**src/rtl/fp_normalize_pipe.sv**
```systemverilog
`timescale 1ns/1ps
// fp_normalize_pipe: two-stage normalizer between the mantissa datapaths and
// the rounder. S1 registers the operation with its leading-zero count and path
// select; S2 shifts, adjusts the exponent and registers the rounder-facing outputs.
module fp_normalize_pipe #(
    parameter int exp_width  = 8,
    parameter int frac_width = 23
) (
    input  logic                  clk,
    input  logic                  reset,
    input  logic                  in_valid,
    output logic                  in_ready,
    input  logic                  in_sign,
    input  logic [exp_width-1:0]  in_exp,
    input  logic [frac_width+4:0] in_mant,
    input  logic                  in_sticky,
    input  logic [1:0]            in_mode,
    output logic                  out_valid,
    input  logic                  out_ready,
    output logic                  out_sign,
    output logic [1:0]            out_mode,
    output logic [frac_width+2:0] out_frac,
    output logic [exp_width-1:0]  out_exp,
    output logic                  out_zero,
    output logic                  out_ovf
);
    localparam int M   = frac_width + 5;
    localparam int LW  = $clog2(M);
    // Exponent math runs one bit wider than the larger of exponent / lzc widths
    // so e+1 and the min() compare never wrap.
    localparam int EW2 = ((exp_width > LW) ? exp_width : LW) + 1;
    localparam logic [EW2-1:0] ONE  = 1;
    localparam logic [EW2-1:0] EMAX = EW2'({exp_width{1'b1}});

    typedef enum logic [1:0] {PATH_LEFT, PATH_RIGHT, PATH_ZERO} path_t;

    typedef struct packed {
        logic                 sign;
        logic [1:0]           mode;
        logic [exp_width-1:0] exp;
        logic [M-2:0]         mant;   // carry bit is folded into the path select
        logic                 sticky;
        logic [LW-1:0]        lzc;
        path_t                path;
    } s1_t;

    logic [2:1]   vld_pipe;
    logic         s1_en, s2_en;
    logic [LW-1:0] lzc_c;
    s1_t          s1_d, s1_q;

    logic [EW2-1:0]        e_w, lzc_w, s_w, inc_w;
    logic [frac_width+2:0] nxt_frac;
    logic [exp_width-1:0]  nxt_exp;
    logic                  nxt_zero, nxt_ovf;

    // A stage may load when it is empty or the stage after it is moving.
    assign s2_en     = ~vld_pipe[2] | out_ready;
    assign s1_en     = ~vld_pipe[1] | s2_en;
    assign in_ready  = s1_en;
    assign out_valid = vld_pipe[2];

    // Leading zeros below the carry bit; ascending scan so the highest set bit wins.
    always_comb begin
        lzc_c = LW'(M - 1);
        for (int i = 0; i <= M - 2; i++)
            if (in_mant[i]) lzc_c = LW'(M - 2 - i);
    end

    // S1 capture: operation fields plus lzc and path select.
    always_comb begin
        s1_d.sign   = in_sign;
        s1_d.mode   = in_mode;
        s1_d.exp    = in_exp;
        s1_d.mant   = in_mant[M-2:0];
        s1_d.sticky = in_sticky;
        s1_d.lzc    = lzc_c;
        if (in_mant[M-1])      s1_d.path = PATH_RIGHT;
        else if (in_mant == '0) s1_d.path = PATH_ZERO;
        else                   s1_d.path = PATH_LEFT;
    end

    // S2 shift and exponent adjust; a biased exponent of 0 behaves as 1.
    always_comb begin
        e_w   = (s1_q.exp == '0) ? ONE : EW2'(s1_q.exp);
        lzc_w = EW2'(s1_q.lzc);
        inc_w = e_w + ONE;
        // Left shift stops at exponent 1 so subnormals keep their leading zeros.
        s_w   = (lzc_w < e_w - ONE) ? lzc_w : e_w - ONE;
        nxt_frac = '0;
        nxt_exp  = '0;
        nxt_zero = 1'b0;
        nxt_ovf  = 1'b0;
        case (s1_q.path)
            PATH_RIGHT: begin
                nxt_frac = {s1_q.mant[M-2:2], s1_q.mant[1] | s1_q.mant[0] | s1_q.sticky};
                if (inc_w >= EMAX) begin
                    nxt_exp = '1;
                    nxt_ovf = 1'b1;
                end else begin
                    nxt_exp = exp_width'(inc_w);
                end
            end
            PATH_ZERO: nxt_zero = 1'b1;
            default: begin
                nxt_frac    = (M-2)'(s1_q.mant << s_w);
                nxt_frac[0] = nxt_frac[0] | s1_q.sticky;
                nxt_exp     = (s_w == lzc_w) ? exp_width'(e_w - s_w) : '0;
            end
        endcase
    end

    // Valid shift register; reset flushes both stages.
    always_ff @(posedge clk or posedge reset) begin
        if (reset) begin
            vld_pipe <= '0;
        end else begin
            if (s1_en) vld_pipe[1] <= in_valid;
            if (s2_en) vld_pipe[2] <= vld_pipe[1];
        end
    end

    // S1 data register.
    always_ff @(posedge clk or posedge reset) begin
        if (reset)      s1_q <= '0;
        else if (s1_en) s1_q <= s1_d;
    end

    // S2 output registers; held while the consumer stalls.
    always_ff @(posedge clk or posedge reset) begin
        if (reset) begin
            out_sign <= 1'b0;
            out_mode <= '0;
            out_frac <= '0;
            out_exp  <= '0;
            out_zero <= 1'b0;
            out_ovf  <= 1'b0;
        end else if (s2_en) begin
            out_sign <= s1_q.sign;
            out_mode <= s1_q.mode;
            out_frac <= nxt_frac;
            out_exp  <= nxt_exp;
            out_zero <= nxt_zero;
            out_ovf  <= nxt_ovf;
        end
    end
endmodule

```
**config.mk**
```make
export PLATFORM = asap7
export DESIGN_NAME = fp_normalize_pipe
export DESIGN_NICKNAME = d
export VERILOG_FILES = /design/src/rtl/fp_normalize_pipe.sv
export SDC_FILE = /design/constraint.sdc
export NUM_CORES = 1
export LEC_CHECK = 0
export BUFFER_PORTS_ARGS = -buffer_cell BUFx2_ASAP7_75t_R
export CAP_MARGIN = 25
export CORE_MARGIN = 1
export CORE_UTILIZATION = 60
export CORNER = TC
export DETAILED_ROUTE_END_ITERATION = 16
export PLACE_DENSITY = 0.83
export SLEW_MARGIN = 20
export SYNTH_ARGS = -nofsm -noshare
export SYNTH_HDL_FRONTEND = slang
export SYNTH_SLANG_ARGS = --single-unit
```
**constraint.sdc**
```tcl
# times in ps, capacitances in fF
create_clock -name clk -period 1049 [get_ports clk]
set_input_delay 209.8 -clock clk [delete_from_list [all_inputs] [get_ports clk]]
set_output_delay 209.8 -clock clk [all_outputs]
set_load 5 [all_outputs]
```
# Word level (Yosys, flattened, before mapping)
# Cells that the tools add are included.
[totals] ff_bits=87 inputBits=44 output_inout_bits=41 wordCells=71
[classes] reduce_logical=2 n_bitwise=7 n_shift=1 n_lt_le_gt_ge=2 n_addsub=3 muxes=38 eq_ne=3
[op_table] op="5-bit two-way mux" n=26
[op_table] op="26-bit case mux with 2 select lines" n=1
[op_table] op="28-bit logical NOT" n=1
[op_table] op="27-bit by 9-bit left shift with 26-bit output" n=1
[op_table] op="8-bit two-way mux" n=3
[op_table] op="8-bit case mux with 2 select lines" n=1
[op_table] op="8-bit by 1-bit adder with 9-bit output (second input constant)" n=1
[op_table] op="9-bit by 5-bit == test with 1-bit output" n=1
[op_table] op="9-bit by 8-bit greater-or-equal comparator with 1-bit output (second input constant)" n=1
[op_table] op="5-bit by 9-bit less-than comparator with 1-bit output" n=1
[op_table] op="9-bit two-way mux" n=1
[op_table] op="8-bit by 1-bit subtractor with 9-bit output (second input constant)" n=1
[op_table] op="8-bit logical NOT" n=1
[op_table] op="8-bit subtractor" n=1
[op_table] op="1-bit bitwise OR" n=5
[op_table] op="1-bit two-way mux" n=4
[op_table] op="2-bit two-way mux" n=2
[op_table] op="2-bit by 1-bit == test with 1-bit output (second input constant)" n=1
[op_table] op="2-bit == test (second input constant)" n=1
[op_table] op="1-bit NOT" n=2

# Longest topological paths before layout
# Gate-level depths: netlist (run 1).
[logic_depth] ltp_word=27 mapped_depth=19 ltp_nobuf=16

# Worst setup path before layout (run 1)
# No wires, ideal clock.
[synth_path] path_type="register -> register" start="register s1_q[37] (netlist bit)" end="register out_exp[6]" arrival_time_ps=603.4 path_slack_ps=426.7 t_required_ps=1030.1 setup_ps=18.9 period_less_slack_ps=622.3 path_buffers=3 path_stages_with_launch=20 cell_sequence="DFFASRHQNx1 > BUFx6f > AND4x2 > AND2x4 > AOI21x1 > OA221x2 > AOI22x1 > OA21x2 > INVx2 > BUFx3 > BUFx3 > FAx1 > FAx1 > INVx1 > MAJx2 > MAJx2 > AND2x2 > XOR2x2 > OA211x2 > INVx1"
[synth_via] elab_chain_cells=8 elab_cells_between_ends=12 classes_between="3 x add/sub; 2 x order compare; 1 x eq/ne; 5 x mux; 1 x reduce/logical"
[synth_lines] item="start: declaration" line="50" text="s1_t s1_d, s1_q;"
[synth_lines] item="start signal: assignment" line="125" text="if (reset) s1_q <= '0;"
[synth_lines] item="start signal: assignment" line="126" text="else if (s1_en) s1_q <= s1_d;"
[synth_lines] item="8-bit logical NOT" line="85" text="e_w = (s1_q.exp == '0) ? ONE : EW2'(s1_q.exp);"
[synth_lines] item="8-bit two-way mux (*)" line="85"
[synth_lines] item="8-bit by 1-bit subtractor with 9-bit output" line="89" text="s_w = (lzc_w < e_w - ONE) ? lzc_w : e_w - ONE;"
[synth_lines] item="5-bit by 9-bit less-than comparator with 1-bit output" line="89"
[synth_lines] item="9-bit two-way mux" line="89"
[synth_lines] item="8-bit subtractor or 9-bit by 5-bit == test with 1-bit output (tied branches)" line="108" text="nxt_exp = (s_w == lzc_w) ? exp_width'(e_w - s_w) : '0;"
[synth_lines] item="8-bit two-way mux" line="108"
[synth_lines] item="8-bit case mux with 2 select lines (*)" line="94" text="case (s1_q.path)"
[synth_lines] item="end signal: assignment" line="142" text="out_exp <= nxt_exp;"
[synth_lines] item="end: declaration" line="23" text="output logic [exp_width-1:0] out_exp,"
# Mark *: on every way between the ends. The rest lies on a longest branch, timed or not.
# A chain may end at the register's enable or synchronous reset.

# Worst setup path in the final report (run 1)
[layout_path] start="register s1_q[35] (netlist bit)" end="register out_exp[6]"
# Same word-level chain as after synthesis.

==> results of run 1 <==
-- metrics by stage --
step	utilization, %	hold WS [ps]	area (um^2)
2_1_floorplan	-	54.76	97.79
3_3_place_gp	65.99	56.84	102.2
3_5_place_dp	65.99	57.22	102.2
4_1_cts	67.17	56.07	104.1
5_1_grt	67.17	58.43	104.1
6_report	67.17	55.29	104.1
-- registers in the layout (all words and copies together), names as in the netlist --
signal and count:
out_zero 1, out_ovf 1, vld_pipe 2, out_mode 2, out_sign 1, out_frac 26
out_exp 8, s1_q 41, lzc_w 5
-- per-layer routing --
metal  vias up  GRT usage [%]
M4          57          2.830
M2        3916          30.27
M6           0              0
M1        2718              -
M7           -              0
M3         661          22.41
M5           2          3.344
-- final timing paths --
kind / slack (ps) / to / startpoint
worst max-delay path: 224 / out_exp[6] / s1_q[35]
worst min-delay path: 55 / out_exp[2] / out_exp[2]
worst max register to register: 224 / out_exp[6] / s1_q[35]
worst min register to register: 55 / out_exp[2] / out_exp[2]
max in group asynchronous: 734 / s1_q[23] / reset
min in group asynchronous: 165 / out_exp[0] / reset
-- where the power goes --
part | internal [mW] | total (mW) | switching, mW | leakage (nW)
sequential | 0.0996 | 0.116 | 0.0161 | 15.1
combinational | 0.0673 | 0.153 | 0.0853 | 49.2
clock | 0.0306 | 0.0630 | 0.0324 | 2.30
-- worst register-to-register path: stages (launching register included) --
cell and delay [ps]:
DFFASRHQNx1 106, AND4x2 63, AND2x4 25, AOI21x1 28
OA221x2 58, AOI22x1 82, OA21x2 93, INVx2 82
FAx1 58, FAx1 43, INVx1 22, MAJx2 30
MAJx2 26, AND2x2 25, XOR2x2 28, OA211x2 31
INVx1 10
-- cell usage after synthesis (6+ instances only) --
library cell / instances
AO21x1: 91
OR4x1: 9
AO222x2: 7
AOI21x1: 18
NAND2x1: 27
AND2x2: 25
AOI22x1: 7
BUFx6f: 6
NOR2x1: 65
DFFASRHQNx1: 87
AND3x1: 8
OAI21x1: 25
OA21x2: 27
OA222x2: 16
OA211x2: 46
AOI211x1: 8
OR2x2: 8
OR3x1: 39
INVx1: 89
AO221x1: 8
XNOR2x2: 9
BUFx2: 39
-- cell type report --
type | count | area (um^2)
clock buffer | 15 | 1.750
clock inverter | 1 | 0.08748
fill | 861 | 50.86
inverter | 91 | 4.039
multi-input combinational | 485 | 52.34
sequential | 87 | 32.98
tap | 92 | 2.683
tie | 87 | 3.805
timing repair buffer | 87 | 6.386
-- cells by family (layout without fill, tap and decap cells) --
group                    count (synthesis)  in the layout  synth area share, %
adder cells (fa/ha/maj)                  7              7                1.209
other                                    1             87              0.04652
flip-flops                              87             87                35.08
buffers and inverters                  144            194                9.211
XOR/XNOR                                13             13                2.217
AO/OA/AOI/OAI                          271            271                33.56
AND/OR/NAND/NOR                        194            194                18.69
==> metrics.md, run 1 <==
| Metric | Value |
|---|---|
| Wire length on M2 | about 750 um |
| Syn Inst Count | just over 700 |
| Yosys top cell area share | 35.08% |
| Fin crit period | 825.3 ps |
| Levels on crit path | 16 |
| Max Slew Vio Count | 0 |
| Final cell count without fillers | 945 |
| Hold WC Path Type | flop to flop |
| First-pass GRT wire length | 3.277 mm |
| Routed Antenna Nets | 0 |
| All-Layer GR Usage | around an eighth |
| Hold path cells | 1 |
| Share of cells above drive strength 1 | a little under a third |
| N_diodes | 0 |
| Critical path data arrival time | 875 ps |
| TritonCTS clock tree | done |
| WL final | 2.035 mm |
| PortBufs | 84 |
| GP Congestion | roughly 0.61 |
| Final hold violation count | 0 |
| Max-cap viol count | 0 |
| CP peak stage delay | approximately 110 ps |
| Seq cells post-synth | between 80 and 90 |
| Most common cell after layout, fill and taps aside | AO21x1 |
| Die width | approximately 15 um |
| Peak supply drop | 967.6 uV |
| IO Pins | 85 |
| Inst Count DP | 929 |
| CTS Buffer Depth | 2 |
| Count of buffer and inverter cells on the critical path | 3 |
| Worst skew pair latency | 67 ps |
| Layout area overhead | 10.68% |
| Final worst-path cycle share | 78.67% |
| Slowest stage cell, crit path | DFFASRHQNx1 |
| Ranking of synthesized cells by area | DFFASRHQNx1, AO21x1, NOR2x1 |
| Grt total ovfl | 0 |
| Worst-Margin Slew | 222.5 ps |
| Fmax | 1212 MHz |
| Wire per inst | 2.153 um |
| Pre-Repair DR Iteration Count | 4 |
| Sequential fraction of the synthesis area | 35.08% |
| Ys async rst share | 100.0% |
| RSZ-0062 raised after global routing | no |
| Kind of critical path | flop to flop |
| Area leader, netlist | DFFASRHQNx1 |
| Pre-CTS setup slack | 237.7 ps |
| Commonest cells after routing, fill and taps aside | AO21x1, INVx1, BUFx2, DFFASRHQNx1, TIEHIx1 |
| Tot Pwr | 0.3313 mW |
| Row count | 46 |
| DR top layer | M6 |
| Worst setup EP type | flop |
| Synth warnings | 1 |
| Routed vias | 7354 |
| Pwr/cell area | approximately 3200 mW/mm^2 |
| Post-synth top flop | DFFASRHQNx1 |
| Max-slew headroom | 30.46% |
| Crit path cell chain | AND4x2 -> AND2x4 -> AOI21x1 -> OA221x2 -> AOI22x1 -> OA21x2 -> INVx2 -> FAx1 -> FAx1 -> INVx1 -> MAJx2 -> MAJx2 -> AND2x2 -> XOR2x2 -> OA211x2 -> INVx1 |
| Root buf cell | BUFx4 |
| CORE AREA | around 150 um^2 |
| Die H | 14.52 um |
| Run status | completed |
| Crit-path leading delay family | compound AO/OA/AOI/OAI gates |
| M3 Wirelength | 961 um |
| R2R depth | 16 |
| Setup TNS | 0 ps |
| Die ar. | 210.8 um^2 |
| Sink Count | 87 |
| Via density | 7.782 |
| Mean Syn Cell Area | 0.1311 um^2 |
| M4 WL | 263 um |
| Largest net degree at the start of global routing | 55 |
| Final setup fails | 0 |
| Post-synth cell types | 46 |
| Post-CTS setup repair buffer count | 0 |
| Clock transition at path regs | 29 ps |
| Post-DP HPWL | around 1.6 mm |
| 1st-iter DRT viols | ~320 |
| Clock skew | 5.434 ps |
| H-tree depth | 3 |
| TritonCTS Buffers | 9 |
| Synthesized cell area | approximately 94 um^2 |
| Startpoint Class | flop |
| Cts repair resizes | 0 |
| Worst Path Required | roughly 1100 ps |
| Fin nets | between 800 and 900 |
| Final setup margin | 223.7 ps |
| Vias in the first global route | 6559 |
| Hold-fix buffers, CTS | 0 |
| Initial Util | 60.69% |
| Drt drc | 0 |
| Pleak | 66.61 nW |
| CP Max Fanout | 32 |
Power figures use the tool's default switching activity.
==> inputs of run 2 (changes only) <==
ABC_AREA = 1   (was default)
clock period = 860 ps   (was 1049 ps; I/O delays follow)
==> run 2 against run 1 <==
Effect of this change:
- clock-buffer cell count fell by 1
- wire length is 10% higher
- core utilization grew 0.99 points
- critical path depth up 1
- synthesized cell count increased by 18%
- global-route usage is 0.16 points higher
==> metrics.md, run 2 <==
| Metric | Value |
|---|---|
| TritonCTS Buffers | 9 (unchanged) |
| 1st-iter DRT viols | 379 (was 321) |
| Hold path cells | 1 (unchanged) |
| Reg2reg start | s1_q[39] (was s1_q[35]) |
| NetSw | 0.1831 mW (was 0.1338 mW) |
| Final worst-path cycle share | 80.73% (was 78.67%) |
| PortBufs | 84 (unchanged) |
| All-Layer GR Usage | 12.15% (was 11.99%) |
| Worst skew pair latency | 67 ps (about the same) |
| Worst Path Required | 908 ps (was 1099 ps) |
| Placement Cell Area | 113.8 um^2 (was 102.2 um^2) |
| CP Max Fanout | 22 (was 32) |
| Post-DP HPWL | 1.764 mm (was 1.584 mm) |
| Critical path data arrival time | 743 ps (was 875 ps) |
| Adder-Cell Fraction of Synth Area | 0.7128% (was 1.209%) |
| Ys async rst share | 100.0% (unchanged) |
| Int Pwr | 0.2321 mW (was 0.1975 mW) |
| Run status | completed (unchanged) |
| Post-CTS setup repair buffer count | 0 (unchanged) |
| Most instantiated cells after synthesis | INVx1, AOI21x1, DFFASRHQNx1, AO21x1, OAI21x1 (was AO21x1, INVx1, DFFASRHQNx1, NOR2x1, OA211x2) |
| Fin util | 68.17% (was 67.17%) |
| Largest net degree at the start of global routing | 77 (was 55) |
| Number of flip-flops in the largest register | 41 (unchanged) |
| Final setup margin | 165.8 ps (was 223.7 ps) |
| Syn Inst Count | 844 (was 717) |
| Worst-Margin Slew | 195.6 ps (was 222.5 ps) |
| R2R depth | 17 (was 16) |
| Final setup fails | 0 (unchanged) |
| Hold WC Path Type | flop to flop (unchanged) |
| Max-slew headroom | 38.86% (was 30.46%) |
| Grt total ovfl | 0 (unchanged) |
| Worst setup EP type | flop (unchanged) |
| N_diodes | 0 (unchanged) |
| Clock transition at path regs | 27 ps (was 29 ps) |
| Root buf cell | BUFx4 (unchanged) |
| Layout area overhead | 11.13% (was 10.68%) |
| RR Endpoint | out_frac[12] (was out_exp[6]) |
| XOR/XNOR Fraction of Synth Area | 0.7687% (was 2.217%) |
| GP Congestion | 0.6140 (was 0.6056) |
| Initial Util | 61.34% (was 60.69%) |
| Sink Count | 87 (unchanged) |
| Startpoint Class | flop (unchanged) |
| Pre-CTS setup slack | 181.5 ps (was 237.7 ps) |
| Main combinational cell family by area after synthesis | compound AO/OA/AOI/OAI gates (unchanged) |
| Pleak | 75.65 nW (was 66.61 nW) |
| Final std cell area, no fill | 115.9 um^2 (was 104.1 um^2) |
| Post-synth top flop | DFFASRHQNx1 (unchanged) |
| Routed Antenna Nets | 0 (unchanged) |
| Share of cells above drive strength 1 | 17.64% (was 31.07%) |
| Pre-Repair DR Iteration Count | 6 (was 4) |
| Drt drc | 0 (unchanged) |
| Vias in the first global route | 7067 (was 6559) |
| Cts repair resizes | 0 (unchanged) |
| Die H | 15.19 um (was 14.52 um) |
| Fin nets | 1034 (was 895) |
| Synth warnings | 1 (unchanged) |
| GRT Max-Usage Layer | M2 (unchanged) |
| Yosys top cell area share | 31.61% (was 35.08%) |
| Area leader, netlist | DFFASRHQNx1 (unchanged) |
| Pwr/cell area | 3582 mW/mm^2 (was 3184 mW/mm^2) |
| IO Pins | 85 (unchanged) |
| Sequential fraction of the synthesis area | 31.61% (was 35.08%) |
| Kind of critical path | flop to flop (unchanged) |
| TritonCTS clock tree | done (unchanged) |
| Most common cell in the synthesized netlist | INVx1 (was AO21x1) |
| Wire per inst | 2.063 um (was 2.153 um) |
| Row count | 48 (was 46) |
| Flop pwr share | 31.7% (was 34.9%) |
| Most common cell after layout, fill and taps aside | INVx1 (was AO21x1) |
| Combinational Power Share | 48.0% (was 46.1%) |
| Start point of the worst hold path | out_frac[0] (was out_exp[2]) |
| H-tree depth | 3 (unchanged) |
| Tot Pwr | 0.4153 mW (was 0.3313 mW) |
| M4 Track Usage GR | 3.209% (was 2.830%) |
| First-pass GRT wire length | 3.559 mm (was 3.277 mm) |
| M2 Use GR | 31.02% (was 30.27%) |
| GR Util M3 | 22.57% (was 22.41%) |
| Regs by FF count | s1_q x41, out_frac x26, out_exp x8 (unchanged) |
| Seq cells post-synth | 87 (unchanged) |
| Setup TNS | 0 ps (unchanged) |
| Routed vias | 8052 (was 7354) |
| Sink of the worst hold path | out_frac[0] (was out_exp[2]) |
| Clk pwr share | 20.2% (was 19.0%) |
| Mean Syn Cell Area | 0.1236 um^2 (was 0.1311 um^2) |
| Final hold violation count | 0 (unchanged) |
| CORE AREA | 170.1 um^2 (was 154.9 um^2) |
| Commonest cells after routing, fill and taps aside | INVx1, AOI21x1, DFFASRHQNx1, TIEHIx1, BUFx2 (was AO21x1, INVx1, BUFx2, DFFASRHQNx1, TIEHIx1) |
| Die ar. | 230.6 um^2 (was 210.8 um^2) |
| R2R setup slack | 166 ps (was 224 ps) |
| Fin crit period | 694.2 ps (was 825.3 ps) |
| Max Slew Vio Count | 0 (unchanged) |
| Ranking of synthesized cells by area | DFFASRHQNx1, AOI21x1, OAI21x1 (was DFFASRHQNx1, AO21x1, NOR2x1) |
| Synthesized cell area | 104.3 um^2 (was 94.03 um^2) |
| Die width | 15.19 um (was 14.52 um) |
| WL final | 2.244 mm (was 2.035 mm) |
| RSZ-0062 raised after global routing | no (unchanged) |
| CTS Buffer Depth | 2 (unchanged) |
| Hold-fix buffers, CTS | 0 (unchanged) |
| Fmax | 1440 MHz (was 1212 MHz) |
| Sw Ratio | 44.08% (was 40.37%) |
| Max-cap viol count | 0 (unchanged) |
| Most flops, register | s1_q (unchanged) |
| Compound-Gate Fraction of Synth Area | 35.11% (was 33.56%) |
| Post-synthesis simple-gate area fraction | 22.40% (was 18.69%) |
| Via density | 7.401 (was 7.782) |
| Clock skew | 5.138 ps (was 5.434 ps) |
| Peak supply drop | 1166 uV (was 967.6 uV) |
| Post-synth cell types | 38 (was 46) |
-- run 2: cell types whose count changed in the layout (fill, tap and decap cells not counted), moves of 14 or more --
cell     change
AOI21x1    +105
AO32x1      +16
OA21x2      -15
AND3x1      +42
OA222x2     -16
OR3x1       -34
NAND2x1     +35
NAND3x1     +14
INVx1       +37
OA211x2     -44
OAI21x1     +54
-- run 2: worst max path at each step --
stage / startpoint / endpoint / slack [ps] / cells past startpoint
after floorplan: s1_q[40] / out_exp[3] / 221 / 19
after global placement: s1_q[39] / out_frac[13] / 194 / 17
after detailed placement: s1_q[39] / out_frac[13] / 181 / 17
after CTS: s1_q[39] / out_frac[13] / 180 / 17
after global routing: s1_q[39] / out_frac[13] / 144 / 17
final: s1_q[39] / out_frac[12] / 166 / 17
-- run 2: logic make-up after synthesis --
logic type	Yosys count
XOR/XNOR	5
flip-flops	87
buffers and inverters	175
other	1
AND/OR/NAND/NOR	241
AO/OA/AOI/OAI	331
adder cells (fa/ha/maj)	4
-- run 2: through the flow --
step                hold slack, ps  instances
floorplan                    55.94        930
global placement             60.62       1072
detailed placement           61.10       1072
CTS                          60.27       1088
global route                 63.35       1088
finish                       60.55       1088
-- run 2: critical path, cell delays in order, from the launching register on --
cell and delay, ps:
DFFASRHQNx1 112, INVx4 33, NOR2x1 21, AOI21x1 53, NAND3x1 38, NOR2x1 31
OAI21x1 20, NAND2x1 21, INVx1 16, AOI21x1 22, OAI21x1 45, NAND2x2 92
NAND2x1 44, AOI21x1 28, OAI21x1 18, AND2x2 32, AOI21x1 13, AO21x1 21
-- run 2: power groups by stage --
stage | Combinational (mW) | Clock, mW | Sequential [mW]
floorplan | 0.168 | 0 | 0.132
global placement | 0.197 | 0 | 0.134
detailed placement | 0.199 | 0 | 0.135
CTS | 0.199 | 0.0841 | 0.132
global route | 0.209 | 0.0875 | 0.133
finish | 0.199 | 0.0840 | 0.132
-- run 2: routing by layer --
layer,routed length (um),vias to the layer above
M6,0,0
M2,823,4367
M1,-,3034
M4,320,46
M7,0,-
M5,46,0
M3,1054,605
-- run 2: area by class of cell --
cell class	count	area [um^2]
clock buffer	14	1.881
clock inverter	2	0.2041
fill	979	54.14
inverter	128	5.686
multi-input combinational	581	61.54
sequential	87	32.98
tap	96	2.799
tie	87	3.805
timing repair buffer	93	7.028
